### config.mk
export PLATFORM = ihp-sg13g2
export DESIGN_NAME = lsu
export DESIGN_NICKNAME = d
export VERILOG_FILES = /design/src/rtl/lsu.sv
export SDC_FILE = /design/constraint.sdc
export NUM_CORES = 1
export LEC_CHECK = 0
export ABC_AREA = 0
export BUFFER_PORTS_ARGS = -buffer_cell sg13g2_buf_2
export CAP_MARGIN = 10
export CORE_MARGIN = 20
export CORE_UTILIZATION = 40
export DETAILED_ROUTE_END_ITERATION = 6
export GPL_ROUTABILITY_DRIVEN = 0
export GPL_TIMING_DRIVEN = 0
export PLACE_DENSITY = 0.69
export SLEW_MARGIN = 0
export SYNTH_ARGS = -nofsm -noshare
export SYNTH_HDL_FRONTEND = slang
export SYNTH_SLANG_ARGS = --single-unit
### constraint.sdc
create_clock -name clk_i -period 1 [get_ports clk_i]
set_input_delay 0.1 -clock clk_i [delete_from_list [all_inputs] [get_ports clk_i]]
set_output_delay 0.1 -clock clk_i [all_outputs]
set_load 0.01 [all_outputs]
### src/rtl/lsu.sv
// Load/store unit for the hxd32 execute stage: one request/grant/response data-memory
// transaction per instruction, with byte-enable/replication for stores and extension for loads.
module lsu #(
  parameter int unsigned XLEN = 32
) (
  input  logic            clk_i,
  input  logic            rst_n_i,
  input  logic            lsu_valid_i,
  output logic            lsu_ready_o,
  input  logic            lsu_we_i,
  input  logic [2:0]      lsu_funct3_i,
  input  logic [XLEN-1:0] lsu_addr_i,
  input  logic [XLEN-1:0] lsu_wdata_i,
  output logic            lsu_done_o,
  output logic            lsu_err_o,
  output logic [XLEN-1:0] lsu_rdata_o,
  output logic            dmem_req_o,
  output logic            dmem_we_o,
  output logic [3:0]      dmem_be_o,
  output logic [XLEN-1:0] dmem_addr_o,
  output logic [XLEN-1:0] dmem_wdata_o,
  input  logic            dmem_gnt_i,
  input  logic            dmem_rvalid_i,
  input  logic [XLEN-1:0] dmem_rdata_i
);

  typedef enum logic [1:0] {StIdle, StReq, StResp, StDone} state_e;

  state_e            r_state;
  state_e            w_state_d;
  logic              r_we;
  logic [2:0]        r_funct3;
  logic [XLEN-1:0]   r_addr;
  logic [XLEN-1:0]   r_wdata;
  logic              r_err;
  logic [XLEN-1:0]   r_rdata;

  logic              w_misaligned;
  logic              w_invalid;
  logic              w_bad;
  logic [3:0]        w_be;
  logic [XLEN-1:0]   w_bus_wdata;
  logic [7:0]        w_byte;
  logic [15:0]       w_half;
  logic [XLEN-1:0]   w_load_data;

  // Request check on the incoming (not yet captured) request.
  always_comb begin
    w_misaligned = 1'b0;
    w_invalid    = 1'b0;
    unique case (lsu_funct3_i)
      3'b000, 3'b100: w_misaligned = 1'b0;
      3'b001, 3'b101: w_misaligned = lsu_addr_i[0];
      3'b010:         w_misaligned = (lsu_addr_i[1:0] != 2'b00);
      default:        w_invalid    = 1'b1;
    endcase
    // BU/HU have no store counterpart.
    if (lsu_we_i && lsu_funct3_i[2]) begin
      w_invalid = 1'b1;
    end
    w_bad = w_invalid | (w_misaligned & ~w_invalid);
  end

  always_comb begin
    w_be        = 4'b1111;
    w_bus_wdata = r_wdata;
    unique case (r_funct3[1:0])
      2'b00: begin
        w_be        = 4'b0001 << r_addr[1:0];
        w_bus_wdata = {4{r_wdata[7:0]}};
      end
      2'b01: begin
        w_be        = r_addr[1] ? 4'b1100 : 4'b0011;
        w_bus_wdata = {2{r_wdata[15:0]}};
      end
      default: begin
        w_be        = 4'b1111;
        w_bus_wdata = r_wdata;
      end
    endcase
  end

  always_comb begin
    w_byte = dmem_rdata_i[7:0];
    unique case (r_addr[1:0])
      2'b00: w_byte = dmem_rdata_i[7:0];
      2'b01: w_byte = dmem_rdata_i[15:8];
      2'b10: w_byte = dmem_rdata_i[23:16];
      2'b11: w_byte = dmem_rdata_i[31:24];
      default: w_byte = dmem_rdata_i[7:0];
    endcase
    w_half = r_addr[1] ? dmem_rdata_i[31:16] : dmem_rdata_i[15:0];
    unique case (r_funct3[1:0])
      2'b00:   w_load_data = {{24{w_byte[7] & ~r_funct3[2]}}, w_byte};
      2'b01:   w_load_data = {{16{w_half[15] & ~r_funct3[2]}}, w_half};
      default: w_load_data = dmem_rdata_i;
    endcase
  end

  always_comb begin
    w_state_d = r_state;
    unique case (r_state)
      StIdle: if (lsu_valid_i) w_state_d = w_bad ? StDone : StReq;
      StReq:  if (dmem_gnt_i) w_state_d = StResp;
      StResp: if (dmem_rvalid_i) w_state_d = StDone;
      StDone: w_state_d = StIdle;
      default: w_state_d = StIdle;
    endcase
  end

  always_ff @(posedge clk_i or negedge rst_n_i) begin
    if (!rst_n_i) begin
      r_state <= StIdle;
    end else begin
      r_state <= w_state_d;
    end
  end

  always_ff @(posedge clk_i or negedge rst_n_i) begin
    if (!rst_n_i) begin
      r_we     <= 1'b0;
      r_funct3 <= 3'b000;
      r_addr   <= '0;
      r_wdata  <= '0;
      r_err    <= 1'b0;
      r_rdata  <= '0;
    end else begin
      if (r_state == StIdle && lsu_valid_i) begin
        r_we     <= lsu_we_i;
        r_funct3 <= lsu_funct3_i;
        r_addr   <= lsu_addr_i;
        r_wdata  <= lsu_wdata_i;
        r_err    <= w_bad;
        if (w_bad) begin
          r_rdata <= '0;
        end
      end
      if (r_state == StResp && dmem_rvalid_i && !r_we) begin
        r_rdata <= w_load_data;
      end
    end
  end

  assign lsu_ready_o  = (r_state == StIdle);
  assign lsu_done_o   = (r_state == StDone);
  assign lsu_err_o    = r_err;
  assign lsu_rdata_o  = r_rdata;
  // Strobes are gated by state so they idle low; data/address hold the captured request.
  assign dmem_req_o   = (r_state == StReq);
  assign dmem_we_o    = (r_state == StReq) & r_we;
  assign dmem_be_o    = (r_state == StReq) ? w_be : 4'b0000;
  assign dmem_addr_o  = {r_addr[XLEN-1:2], 2'b00};
  assign dmem_wdata_o = w_bus_wdata;

endmodule
Yosys cells after proc, flatten, opt, wreduce, memory -nomap -nowiden
Index checks and enable logic that the tools add are counted.

operators by class
  $add $sub $neg = 0
  multiply operators = 0
  divide/modulo/power cells = 0
  $lt $le $gt $ge = 0
  equality and inequality tests = 14
  shifts and indexed selects = 1
  muxes and demuxes = 18
  bitwise logic cells = 7
  reductions and logical operators = 16

operators by type and width
  kind                   number
  $pmux W32 S2           2
  $mux W32               3
  $pmux W8 S4            1
  $mux W16               1
  $eq A2 B2 Y1 const B   4
  $mux W2                4
  $mux W4                2
  $pmux W2 S4            1
  $pmux W4 S2            1
  $eq A2 B1 Y1 const B   3
  $eq A3 B3 Y1 const B   2
  $logic_not A2 Y1       3
  $reduce_bool A2 Y1     3
  $reduce_or A5 Y1       1
  $and A1 B1 Y1          4
  $logic_and A1 B1 Y1    4
  $ne A2 B2 Y1 const B   2
  $shl A1 B2 Y4 const A  1
  $eq A3 B1 Y1 const B   1
  $eq A3 B2 Y1 const B   1
  $logic_not A3 Y1       1
  $reduce_and A3 Y1      1
  $mux W1                2
  $ne A2 B1 Y1 const B   1
  6 further kinds        7

storage, ports and cells
  flip-flop bits (word level) = 103
  latch bits = 0
  memory bits (writable) = 0
  bits in read-only memories = 0
  bits of input ports = 105
  output and inout bits = 105
  memories = 0

Depth between registers and ports, before layout
Gate-level depths: netlist of run 1.

  word-level depth = 10
  depth in mapped cells = 9
  mapped depth without buffers = 5

Worst setup path after synthesis of run 1
Ideal clock, no wire load.

  path type = register -> register
  from = reg r_state[1]
  to = reg r_rdata[10] (netlist: lsu_rdata_o[10])
  library setup time = 0.119 ns
  arrival time = 0.897 ns
  required time = 0.881 ns
  slack = -0.016 ns
  stages on the path, launching flop included = 8
  path buffers = 3
  cell sequence = dfrbpq_1 buf_8 or2_1 or4_1 buf_4 and2_1 buf_8 a21o_1

on the way
  longest elaborated chain between the ends = 5
  elaborated cells on any way between the ends = 9
  classes of those cells = eq/ne: 1; mux: 1; reduce/logical: 7

ends and longest elaborated chain
  element                            RTL line  source
  start, declared                    29        state_e r_state;
  start signal, assigned             113       r_state <= StIdle;
  start signal, assigned             115       r_state <= w_state_d;
  $eq A2 B2 Y1                       138       if (r_state == StResp && dmem_rvalid_i && !r_we) begin
  $logic_and A1 B1 Y1 (2 in series)  138
  $reduce_bool A2 Y1 (no line)       -
  $reduce_and A2 Y1 (no line)        -
  end signal, assigned               139       r_rdata <= w_load_data;
  end, declared                      36        logic [XLEN-1:0] r_rdata;

Several ways; a longest one is shown, not always the timed one.
A chain may end at the register's enable or synchronous reset.

Worst setup path in the final report of run 1
  from = reg r_funct3[0]
  to = out dmem_wdata_o[12]

on the way
  longest elaborated chain between the ends = 2
  elaborated cells on any way between the ends = 3
  classes of those cells = eq/ne: 1; mux: 1; reduce/logical: 1

ends and longest elaborated chain
  element                                           RTL line  source
  start, declared                                   32        logic [2:0] r_funct3;
  start signal, assigned                            130       r_funct3 <= lsu_funct3_i;
  $eq A2 B1 Y1 or $logic_not A2 Y1 (tied branches)  67        unique case (r_funct3[1:0])
  $pmux W32 S2 *                                    67
  end, declared                                     21        output logic [XLEN-1:0] dmem_wdata_o,

Mark *: on every way between the ends. The rest lies on a longest branch, timed or not.

==> summary.txt, run 1 <==
Run status
  • Run status: finished with violations
  • Failing checks: fanout limit, setup timing

Min path
  • Hold Path Class: primary input to flop
  • WHS Path Cells: 3

Clock network
  • TritonCTS clock tree: built
  • Number of clock buffers inserted by TritonCTS: 17
  • Clk pin slew, worst setup/hold paths: 30 ps
  • Clock insertion delay at the later pin of the skew report: 300 ps
  • CTS H-tree depth: 4
  • Clk root buf: sg13g2_buf_8
  • Maximum number of buffers from clock root to sink: 2
  • # clock sinks: 103

Final layout
  • Area Growth Syn to Fin: 72.8%
  • Number of cells in the finished layout apart from fillers: 896
  • N_diodes: 0
  • Number of nets in the finished design: 994
  • Filler cell count: 917
  • Fraction of layout instances using a drive strength above 1: 41.5%
  • Most used cells in the layout excluding fill and tap cells: sg13g2_buf_2 (229), sg13g2_dfrbpq_1 (98), sg13g2_mux2_1 (91)
  • Leading cell type in the layout, fill and taps excluded: sg13g2_buf_2
  • Final core area utilization: 70.9%

GRT
  • Total global routing track utilization: 10.2%
  • GRT overflow: 0
  • First-pass GRT wire length: 43300 um
  • Antenna violations before repair: 0
  • Largest net degree at the start of global routing: 17
  • Via count of the first global-routing pass: 5509

Detailed routing
  • DR iter-0 viols: 276
  • Total wire length after detailed routing: 31600 um
  • Count of TritonRoute iterations in the first routing pass: 4
  • Per-cell via count in the routed design: 5.97
  • Count of nets left with antenna violations after detail routing: 0
  • Residual DRC count: 0
  • Metal4 wire length: 1190 um
  • Overall via count from detail_route: 5348
  • Routed wire length on Metal3: 14300 um
  • Metal2 wire length: 16100 um
  • Routed wire per std cell: 35.3 um

Timing
  • Final clock skew: 3.99 ps
  • Final hold slack: 42.3 ps
  • Number of max-fanout violations in the final report: 1
  • Worst setup margin: -297 ps
  • Achievable Freq: 771 MHz
  • Final-report hold violation count: 0
  • Final critical-path share of the clock period: 130%
  • Max-slew headroom: 90.2%
  • Min Tclk post-route: 1300 ps
  • Setup repair after global routing missed its margin: yes
  • Setup tns final: -17360 ps
  • Final setup violating endpoints: 128
  • Slew @ Worst Pin: 247 ps
  • Max-slew violation count: 0

Logic synthesis
  • Count of unique library cells instantiated by Yosys: 28
  • Synth Cell Area: 9560 um2
  • Sequential-to-total area share from yosys stat: 52.8%
  • Gate count after technology mapping: 483
  • Post-synthesis area per instance: 19.8 um2
  • Post-synthesis sequential element count: 103
  • Dominant register cell in the synthesized netlist: sg13g2_dfrbpq_1
  • Number of warnings reported in the yosys synthesis log: 1

Pwr
  • Pwr per Cell Area: 1540 nW/um2
  • Total Power: 25400 uW
  • Leakage: 0.640 uW
  • Maximum vdd ir drop: 16100 uV

Setup path
  • Register-to-Register Path Depth: 10
  • Largest fanout on the critical path: 8
  • Required time reported for the critical path endpoint: 900 ps
  • Arrival time at the worst endpoint: 1200 ps
  • Type of destination of the critical path: output pin
  • Category of the worst setup path launch point: flop
  • Critical Setup Path Class: flop to output pin

Floorplanning
  • Row cnt: 40
  • Placeable Area: 23300 um2
  • Count of pins on the block boundary: 210
  • Effective utilization at floorplan: 41.0%
  • Tap cell count: 0
  • Width of the die: 195 um
  • Die ar.: 37900 um2
  • Height of the die: 195 um

Placed design
  • Port-buffer cells: 207
  • Post-DP HPWL: 21400 um
  • Dpl cells: 742

Job
  • Max-capacitance violation count: 0
cell type report:
class	instances	area (um2)	area share (%)
sequential	103	5050	30.6
clock inverter	9	49.0	0.296
tie	2	14.5	0.0878
buffer	74	1370	8.31
clock buffer	17	749	4.53
timing repair buffer	393	5430	32.9
inverter	8	58.1	0.351
multi-input combinational	290	3800	23.0
path summary, 6_finish.rpt:
check	slack, ps	startpoint	end
worst max-delay path	-300	r_funct3[0]$_DFFE_PN0P_	dmem_wdata_o[12]
worst min-delay path	40	dmem_rdata_i[16]	lsu_rdata_o[16]$_DFFE_PN0P_
worst max register to register	-290	r_funct3[0]$_DFFE_PN0P_	lsu_rdata_o[14]$_DFFE_PN0P_
worst min register to register	290	lsu_rdata_o[3]$_DFFE_PN0P_	lsu_rdata_o[3]$_DFFE_PN0P_
max in group asynchronous	90	rst_n_i	r_wdata[30]$_DFFE_PN0P_
min in group asynchronous	330	rst_n_i	lsu_rdata_o[30]$_DFFE_PN0P_
registers in the layout, indices dropped and copies added, names as in the netlist:
register     count
lsu_err_o        1
r_state          2
r_we             1
lsu_rdata_o     32
r_addr          32
r_funct3         3
r_wdata         32
stage by stage:
step | setup slack [ps] | instance area, um2
after detailed placement | -653 | 11800
after floorplan | -10.9 | 9570
final | -297 | 16500
after global placement | -611 | 11400
after CTS | -288 | 15300
after global routing | -358 | 16500
layer usage:
layer,global-route usage (%),share of wire (%)
Metal2,24.3,51
Metal3,17.1,45
Metal4,0.442,3.8
Metal5,0,0
synth_stat cells, types with 2 or more instances:
cell / count / area share [%]
sg13g2_buf_4: 12 / 1.8
sg13g2_nor2b_1: 18 / 1.7
sg13g2_nand3_1: 23 / 2.2
sg13g2_nor2_1: 3 / 0.23
sg13g2_a21oi_1: 19 / 1.8
sg13g2_dfrbpq_1: 103 / 53
sg13g2_buf_1: 50 / 3.8
sg13g2_nand2_1: 14 / 1.1
sg13g2_mux4_1: 2 / 0.80
sg13g2_inv_1: 8 / 0.46
sg13g2_mux2_1: 91 / 17
sg13g2_nor2_2: 2 / 0.23
sg13g2_o21ai_1: 37 / 3.5
sg13g2_and2_1: 23 / 2.2
sg13g2_nand2b_1: 2 / 0.19
sg13g2_buf_8: 5 / 1.2
sg13g2_buf_2: 14 / 1.3
sg13g2_and3_1: 7 / 0.93
sg13g2_a22oi_1: 16 / 1.8
sg13g2_a221oi_1: 17 / 2.6
sg13g2_a21o_1: 10 / 1.3
repair_timing:
item	CTS	global route
pin swaps	34	42
cloned	0	0
hold endpoints to repair	68	2
setup buffers	42	28
endpoints found under the setup margin	145	132
gates resized for setup	183	102
hold buffers	67	2
logic make-up (layout without fill, tap and decap cells):
logic type	count (synthesis)	count (layout)	share of synthesized area [%]
buf+inv	89	501	8.63
simple gates	98	98	9.41
mux	93	93	18.1
other cells	1	2	0.0759
flops	103	103	52.8
compound gates	99	99	11.0
where the power goes:
group	switching (uW)	total [uW]	internal (uW)
clock network	1240	3670	2420
registers	882	9210	8330
logic	4890	12500	7640
total	7020	25400	18400
critical path, stage by stage, from the launching register on:
cell	delay [ps]
sg13g2_dfrbpq_2	190
sg13g2_buf_8	80
sg13g2_buf_16	70
sg13g2_nor2_2	100
sg13g2_buf_8	110
sg13g2_buf_16	70
sg13g2_mux2_1	170
sg13g2_buf_2	100
Note: power is estimated with default switching activity, not from simulation.
==> run 2, diff against run 1 <==
--- a/config.mk
+++ b/config.mk
@@ -13,7 +13,7 @@
 export DETAILED_ROUTE_END_ITERATION = 6
 export GPL_ROUTABILITY_DRIVEN = 0
 export GPL_TIMING_DRIVEN = 0
-export PLACE_DENSITY = 0.69
+export PLACE_DENSITY = 0.67
 export SLEW_MARGIN = 0
 export SYNTH_ARGS = -nofsm -noshare
 export SYNTH_HDL_FRONTEND = slang
==> run 2 against run 1 <==
- the flow still finishes with violations (fanout limit, setup timing)
- register-to-register slack is essentially flat
- non-clock buffer count up 1
- combinational power about the same
- count of clock-buffer cells in the layout is the same
- critical path depth rose by 3
- sequential cell count unchanged
- sequential power is essentially flat
- largest cell class unchanged
==> summary.txt, run 2 (synthesis results as in run 1) <==
Run status
  • Run status: finished with violations (unchanged)
  • Failing checks: fanout limit, setup timing (unchanged)

Setup path
  • Origin of the critical flop-to-flop path: r_funct3[0]$_DFFE_PN0P_ (unchanged)
  • Slowest library cell on the worst path: sg13g2_a221oi_1 (was sg13g2_dfrbpq_2)
  • Type of destination of the critical path: flop (was output pin)
  • Kind of cell adding the most delay to the critical path: buffers and inverters (unchanged)
  • Crit Reg-Reg Endpoint: lsu_rdata_o[14]$_DFFE_PN0P_ (unchanged)
  • Internal reg-to-reg setup slack: -300 ps (was -290 ps)
  • Buffers & Inverters on Critical Path: 6 (was 5)
  • Critical Setup Path Class: flop to flop (was flop to output pin)
  • Cell type with the highest occurrence count on the critical path: sg13g2_buf_8
  • Arrival time at the worst endpoint: 1490 ps (was 1200 ps)
  • Critical-path cell list: buf_8 > buf_16 > buf_1 > buf_8 > buf_8 > buf_16 > and2_1 > a221oi_1 > a21oi_1 > a21o_1 (was buf_8 > buf_16 > nor2_2 > buf_8 > buf_16 > mux2_1 > buf_2)
  • Required time reported for the critical path endpoint: 1190 ps (was 900 ps)
  • Register-to-Register Path Depth: 10 (unchanged)
  • Largest fanout on the critical path: 8 (unchanged)
  • Category of the worst setup path launch point: flop (unchanged)
  • Slowest stage delay, CP: 200 ps (was 190 ps)

Pwr
  • Power spent charging and discharging nets: 6900 uW (was 7020 uW)
  • Leakage: 0.640 uW (about the same)
  • Maximum vdd ir drop: 22100 uV (was 16100 uV)
  • Pwr per Cell Area: 1540 nW/um2 (about the same)
  • Cell-internal power: 18400 uW (about the same)
  • Total Power: 25300 uW (was 25400 uW)
  • Switch share: 27.3% (was 27.6%)
  • Combinational cell fraction of total power: 49.0% (was 49.3%)
  • Sequential share of power: 36.3% (about the same)
  • Part of the power in the clock network: 14.6% (was 14.4%)

Clock network
  • CTS H-tree depth: 4 (unchanged)
  • Clk root buf: sg13g2_buf_8 (unchanged)
  • Number of clock buffers inserted by TritonCTS: 17 (unchanged)
  • TritonCTS clock tree: built (unchanged)
  • Maximum number of buffers from clock root to sink: 2 (unchanged)
  • Clk pin slew, worst setup/hold paths: 30 ps (about the same)
  • Clock insertion delay at the later pin of the skew report: 300 ps (about the same)
  • # clock sinks: 103 (unchanged)

Detailed routing
  • Per-cell via count in the routed design: 5.94 (was 5.97)
  • DR iter-0 viols: 336 (was 276)
  • Routed wire length on Metal3: 13300 um (was 14300 um)
  • Metal2 wire length: 16300 um (was 16100 um)
  • Overall via count from detail_route: 5327 (was 5348)
  • Routed wire per std cell: 34.6 um (was 35.3 um)
  • Count of nets left with antenna violations after detail routing: 0 (unchanged)
  • Total wire length after detailed routing: 31000 um (was 31600 um)
  • Count of TritonRoute iterations in the first routing pass: 4 (unchanged)
  • Metal4 wire length: 1370 um (was 1190 um)
  • Residual DRC count: 0 (unchanged)

Min path
  • Endpoint of the worst hold path: lsu_rdata_o[16]$_DFFE_PN0P_ (unchanged)
  • WHS Path Cells: 3 (unchanged)
  • Hold Path Class: primary input to flop (unchanged)
  • HP Start: dmem_rdata_i[16] (unchanged)

Timing
  • Final clock skew: 4.66 ps (was 3.99 ps)
  • Achievable Freq: 767 MHz (was 771 MHz)
  • Setup repair after global routing missed its margin: yes (unchanged)
  • Min Tclk post-route: 1300 ps (about the same)
  • Final hold slack: 48.9 ps (was 42.3 ps)
  • Max-slew headroom: 89.8% (was 90.2%)
  • Slew @ Worst Pin: 255 ps (was 247 ps)
  • Final-report hold violation count: 0 (unchanged)
  • Final critical-path share of the clock period: 130% (about the same)
  • Worst setup margin: -304 ps (was -297 ps)
  • Final setup violating endpoints: 62 (was 128)
  • Number of max-fanout violations in the final report: 1 (unchanged)
  • Max-slew violation count: 0 (unchanged)

Floorplanning
  • Height of the die: 195 um (unchanged)
  • Effective utilization at floorplan: 41.0% (unchanged)
  • Placeable Area: 23300 um2 (unchanged)
  • Width of the die: 195 um (unchanged)
  • Count of pins on the block boundary: 210 (unchanged)
  • Tap cell count: 0 (unchanged)
  • Die ar.: 37900 um2 (unchanged)
  • Row cnt: 40 (unchanged)

Final layout
  • Most used cells in the layout excluding fill and tap cells: sg13g2_buf_2 (211), sg13g2_dfrbpq_1 (98), sg13g2_buf_1 (95) (was sg13g2_buf_2 (229), sg13g2_dfrbpq_1 (98), sg13g2_mux2_1 (91))
  • Area Growth Syn to Fin: 71.4% (was 72.8%)
  • Leading cell type in the layout, fill and taps excluded: sg13g2_buf_2 (unchanged)
  • Number of nets in the finished design: 995 (was 994)
  • N_diodes: 0 (unchanged)
  • Fraction of layout instances using a drive strength above 1: 39.0% (was 41.5%)
  • Filler cell count: 938 (was 917)

GRT
  • Largest net degree at the start of global routing: 17 (unchanged)
  • Total global routing track utilization: 10.5% (was 10.2%)
  • GRT overflow: 0 (unchanged)
  • Via count of the first global-routing pass: 5487 (was 5509)
  • Antenna violations before repair: 0 (unchanged)
  • First-pass GRT wire length: 43900 um (was 43300 um)

Placed design
  • Port-buffer cells: 207 (unchanged)
  • Post-DP HPWL: 21400 um (about the same)

Job
  • Max-capacitance violation count: 0 (unchanged)
run 2: how the worst max path moves through the flow:
stage          cells after the start                     endpoint  slack, ps                     from
2_1_floorplan                      7  lsu_rdata_o[10]$_DFFE_PN0P_        -10   r_state[1]$_DFFE_PN0P_
3_5_place_dp                      10       r_wdata[8]$_DFFE_PN0P_       -620   r_state[1]$_DFFE_PN0P_
4_1_cts                            9             dmem_wdata_o[31]       -300  r_funct3[0]$_DFFE_PN0P_
6_report                          10  lsu_rdata_o[14]$_DFFE_PN0P_       -300  r_funct3[0]$_DFFE_PN0P_
3_3_place_gp                       1  lsu_rdata_o[22]$_DFFE_PN0P_       -610                  rst_n_i
5_1_grt                           10  lsu_rdata_o[14]$_DFFE_PN0P_       -410  r_funct3[0]$_DFFE_PN0P_
run 2: routing by layer:
layer	GRT usage (%)	part of all wire (%)
Metal5	0	0
Metal4	0.0814	4.4
Metal3	16.0	43
Metal2	27.1	53
run 2: repair_timing:
| item | 4_1_cts | 5_1_grt |
|---|---|---|
| endpoints found under the setup margin | 121 | 120 |
| hold buffers | 69 | 0 |
| pin swaps | 35 | 31 |
| endpoints found under the hold margin | 70 | 0 |
| setup buffers | 45 | 29 |
| gates resized for setup | 185 | 75 |
run 2: power by group through the flow:
stage | Sequential [uW] | Clock (uW) | Combinational [uW]
after CTS | 9160 | 3720 | 10900
after global placement | 9070 | 0 | 7530
final | 9180 | 3700 | 12400
after floorplan | 8970 | 0 | 4690
after global routing | 9340 | 3860 | 13100
after detailed placement | 9110 | 0 | 7970
run 2: cell type report:
cell class	instances	area, um2	area share (%)
tie cells	2	14.5	0.0885
repair buffers	394	5420	33.1
clock buffers	17	749	4.57
flip-flops and latches	103	5050	30.8
clock inverters	9	49.0	0.299
inverters	8	68.9	0.421
plain buffers	74	1290	7.86
multi-input cells	290	3750	22.9
run 2: worst min-delay path: cells and delay by family:
kind            cells  cell delay (ps)
compound gates      2              150
buf+inv             1               60
run 2: through the flow:
stage / instance area [um2] / setup TNS, ps / setup slack, ps / utilization [%] / instances
5_1_grt: 16400 / -16860 / -412 / 70.4 / 897
2_1_floorplan: 9570 / -98.3 / -10.9 / - / 484
3_3_place_gp: 11400 / -63700 / -614 / 49.1 / 691
3_5_place_dp: 11800 / -39860 / -621 / 50.8 / 743
4_1_cts: 15500 / -10160 / -299 / 66.4 / 875
6_report: 16400 / -11610 / -304 / 70.4 / 897
==> run 3, diff against run 2 <==
--- a/config.mk
+++ b/config.mk
@@ -6,14 +6,15 @@
 export NUM_CORES = 1
 export LEC_CHECK = 0
 export ABC_AREA = 0
-export BUFFER_PORTS_ARGS = -buffer_cell sg13g2_buf_2
 export CAP_MARGIN = 10
 export CORE_MARGIN = 20
 export CORE_UTILIZATION = 40
+export CTS_CLUSTER_SIZE = 7
 export DETAILED_ROUTE_END_ITERATION = 6
-export GPL_ROUTABILITY_DRIVEN = 0
+export DONT_BUFFER_PORTS = 1
+export GPL_ROUTABILITY_DRIVEN = 1
 export GPL_TIMING_DRIVEN = 0
-export PLACE_DENSITY = 0.67
+export PLACE_DENSITY = 0.56
 export SLEW_MARGIN = 0
 export SYNTH_ARGS = -nofsm -noshare
 export SYNTH_HDL_FRONTEND = slang
==> run 3 against run 2 <==
- the flow finishes with violations (hold timing, fanout limit, setup timing)
- final area down 11%
- wire length down 13%
- combinational power down 19%
- worst setup slack better by 130 ps
- maximum frequency up 11%
- hold slack worse by 140 ps
- count of clock-buffer cells in the layout unchanged
- sequential cell count unchanged
- clock skew down 1.2 ps
- sequential power up 2%
- critical path type unchanged
- critical endpoint is now lsu_rdata_o[12]$_DFFE_PN0P_
- largest cell class is now sequential cells
- highest routed layer unchanged
==> summary.txt, run 3 (synthesis results as in run 1) <==
Timing
  • Achievable Freq: 852 MHz (was 767 MHz)
  • Final clock skew: 3.42 ps (was 4.66 ps)
  • Max-slew violation count: 0 (unchanged)
  • Setup tns final: -8250 ps (was -11610 ps)
  • Final critical-path share of the clock period: 117% (was 130%)
  • Final setup violating endpoints: 106 (was 62)
  • Number of max-fanout violations in the final report: 1 (unchanged)
  • Final-report hold violation count: 53 (was 0)
  • Slew @ Worst Pin: 233 ps (was 255 ps)
  • Worst setup margin: -174 ps (was -304 ps)
  • Final hold slack: -93.3 ps (was 48.9 ps)
  • Max-slew headroom: 90.7% (was 89.8%)
  • Min Tclk post-route: 1170 ps (was 1300 ps)
  • Setup repair after global routing missed its margin: yes (unchanged)

Pwr
  • Maximum vdd ir drop: 20100 uV (was 22100 uV)
  • Cell-internal power: 16900 uW (was 18400 uW)
  • Part of the power in the clock network: 15.9% (was 14.6%)
  • Combinational cell fraction of total power: 43.6% (was 49.0%)
  • Leakage: 0.720 uW (was 0.640 uW)
  • Pwr per Cell Area: 1580 nW/um2 (was 1540 nW/um2)
  • Power spent charging and discharging nets: 6130 uW (was 6900 uW)
  • Switch share: 26.6% (was 27.3%)
  • Total Power: 23100 uW (was 25300 uW)
  • Sequential share of power: 40.5% (was 36.3%)

Setup path
  • Required time reported for the critical path endpoint: 1180 ps (was 1190 ps)
  • Internal reg-to-reg setup slack: -170 ps (was -300 ps)
  • Capture point of the worst path: lsu_rdata_o[12]$_DFFE_PN0P_ (was lsu_rdata_o[14]$_DFFE_PN0P_)
  • Type of destination of the critical path: flop (unchanged)
  • Arrival time at the worst endpoint: 1360 ps (was 1490 ps)
  • Critical Setup Path Class: flop to flop (unchanged)
  • Largest fanout on the critical path: 5 (was 8)
  • Register-to-Register Path Depth: 8 (was 10)
  • Crit Reg-Reg Endpoint: lsu_rdata_o[12]$_DFFE_PN0P_ (was lsu_rdata_o[14]$_DFFE_PN0P_)
  • Start point of the critical path: r_funct3[0]$_DFFE_PN0P_ (unchanged)
  • Category of the worst setup path launch point: flop (unchanged)
  • Origin of the critical flop-to-flop path: r_funct3[0]$_DFFE_PN0P_ (unchanged)

Detailed routing
  • Count of TritonRoute iterations in the first routing pass: 4 (unchanged)
  • Total wire length after detailed routing: 26900 um (was 31000 um)
  • Per-cell via count in the routed design: 6.47 (was 5.94)
  • Overall via count from detail_route: 4464 (was 5327)
  • Metal4 wire length: 831 um (was 1370 um)
  • Residual DRC count: 0 (unchanged)
  • Routed wire length on Metal3: 12300 um (was 13300 um)
  • Routed wire per std cell: 39.0 um (was 34.6 um)
  • Count of nets left with antenna violations after detail routing: 0 (unchanged)
  • Metal2 wire length: 13800 um (was 16300 um)
  • DR iter-0 viols: 319 (was 336)

Floorplanning
  • Width of the die: 195 um (unchanged)
  • Die ar.: 37900 um2 (unchanged)
  • Placeable Area: 23300 um2 (unchanged)
  • Row cnt: 40 (unchanged)
  • Tap cell count: 0 (unchanged)
  • Effective utilization at floorplan: 41.0% (unchanged)
  • Count of pins on the block boundary: 210 (unchanged)
  • Height of the die: 195 um (unchanged)

Run status
  • Failing checks: hold timing, fanout limit, setup timing (was fanout limit, setup timing)
  • Run status: finished with violations (unchanged)

Clock network
  • Clock insertion delay at the later pin of the skew report: 300 ps (about the same)
  • CTS H-tree depth: 4 (unchanged)
  • # clock sinks: 103 (unchanged)
  • Number of clock buffers inserted by TritonCTS: 17 (unchanged)
  • Clk pin slew, worst setup/hold paths: 30 ps (about the same)
  • Maximum number of buffers from clock root to sink: 2 (unchanged)
  • TritonCTS clock tree: built (unchanged)
  • Quantity of hold-fixing buffers added after cts: 93 (was 69)
  • Clk root buf: sg13g2_buf_8 (unchanged)

Placed design
  • Post-DP HPWL: 19100 um (was 21400 um)
  • Final weighted congestion in routability-driven placement: 0.607
  • Port-buffer cells: 0 (was 207)

Final layout
  • Leading cell type in the layout, fill and taps excluded: sg13g2_dfrbpq_1 (was sg13g2_buf_2)
  • Most used cells in the layout excluding fill and tap cells: sg13g2_dfrbpq_1 (97), sg13g2_dlygate4sd3_1 (93), sg13g2_mux2_1 (85) (was sg13g2_buf_2 (211), sg13g2_dfrbpq_1 (98), sg13g2_buf_1 (95))
  • N_diodes: 0 (unchanged)
  • Number of nets in the finished design: 788 (was 995)
  • Fraction of layout instances using a drive strength above 1: 21.4% (was 39.0%)
  • Filler cell count: 1051 (was 938)
  • Area Growth Syn to Fin: 53.1% (was 71.4%)

Job
  • Max-capacitance violation count: 0 (unchanged)

GRT
  • Largest net degree at the start of global routing: 104 (was 17)
  • First-pass GRT wire length: 38600 um (was 43900 um)
  • GRT overflow: 0 (unchanged)
  • Via count of the first global-routing pass: 4617 (was 5487)
  • Total global routing track utilization: 9.32% (was 10.5%)
  • Antenna violations before repair: 0 (unchanged)

Min path
  • Hold Path Class: primary input to async pin (was primary input to flop)
[run 3: cell types whose count changed in the layout (fill, tap and decap cells not counted), sizes merged]
| cell | change |
|---|---|
| buf | -231 |
| dlygate4sd3 | +24 |
[run 3: worst min path at each step]
stage                                   endpoint  cells past startpoint        from  slack (ps)
after floorplan           r_state[0]$_DFFE_PN0P_                      1  dmem_gnt_i         180
after global placement    r_state[0]$_DFFE_PN0P_                      1  dmem_gnt_i         190
after detailed placement  r_state[0]$_DFFE_PN0P_                      1  dmem_gnt_i         190
after CTS                 r_addr[26]$_DFFE_PN0P_                      0     rst_n_i         -70
after global routing      r_addr[25]$_DFFE_PN0P_                      0     rst_n_i         -90
final                     r_addr[26]$_DFFE_PN0P_                      0     rst_n_i         -90
[run 3: metal layers]
metal	GRT usage [%]	vias up	share of wire [%]
Metal1	-	2187	-
Metal2	22.9	2159	51
Metal3	15.2	118	46
Metal4	0.0233	0	3.1
Metal5	0	-	0
[run 3: layout make-up]
type / count / area (um2) / share of cell area (%)
plain buffers: 70 / 1170 / 7.98
clock buffers: 17 / 749 / 5.12
clock inverters: 9 / 49.0 / 0.335
inverters: 8 / 72.6 / 0.496
multi-input cells: 290 / 3780 / 25.8
flip-flops and latches: 103 / 5060 / 34.5
tie cells: 2 / 14.5 / 0.0991
repair buffers: 191 / 3750 / 25.6
[run 3: stage by stage]
stage               area (um2)  utilization (%)  hold slack, ps  worst slack [ps]  instances
finish                   14600             62.8           -93.3              -174        690
detailed placement        9810             42.1             187              -712        517
floorplan                 9570                -             181             -10.9        484
global placement          9570             41.1             188              -224        484
CTS                      13900             59.8           -69.8              -257        672
global route             14600             62.8           -87.2              -234        690
[run 3: worst max-delay path, stage by stage, from the launching register on]
cell and delay (ps):
sg13g2_dfrbpq_2 190, sg13g2_buf_8 90, sg13g2_buf_1 100, sg13g2_buf_16 90, sg13g2_buf_16 70, sg13g2_buf_1 100
sg13g2_a221oi_1 180, sg13g2_a21oi_1 120, sg13g2_a21o_1 120
[run 3: power by group through the flow]
| stage | clock (uW) | sequential, uW | combinational (uW) |
|---|---|---|---|
| floorplan | 0 | 8970 | 4690 |
| global placement | 0 | 9290 | 5830 |
| detailed placement | 0 | 9320 | 6170 |
| CTS | 3730 | 9370 | 9080 |
| global route | 3890 | 9540 | 10700 |
| finish | 3660 | 9350 | 10000 |
[run 3: timing repair]
| action | in CTS | in global routing |
|---|---|---|
| gates cloned | 0 | 0 |
| setup buffers | 45 | 31 |
| setup endpoints to repair | 119 | 122 |
| pin swaps | 33 | 43 |
| hold endpoints to repair | 149 | 64 |
| resized for setup | 195 | 77 |
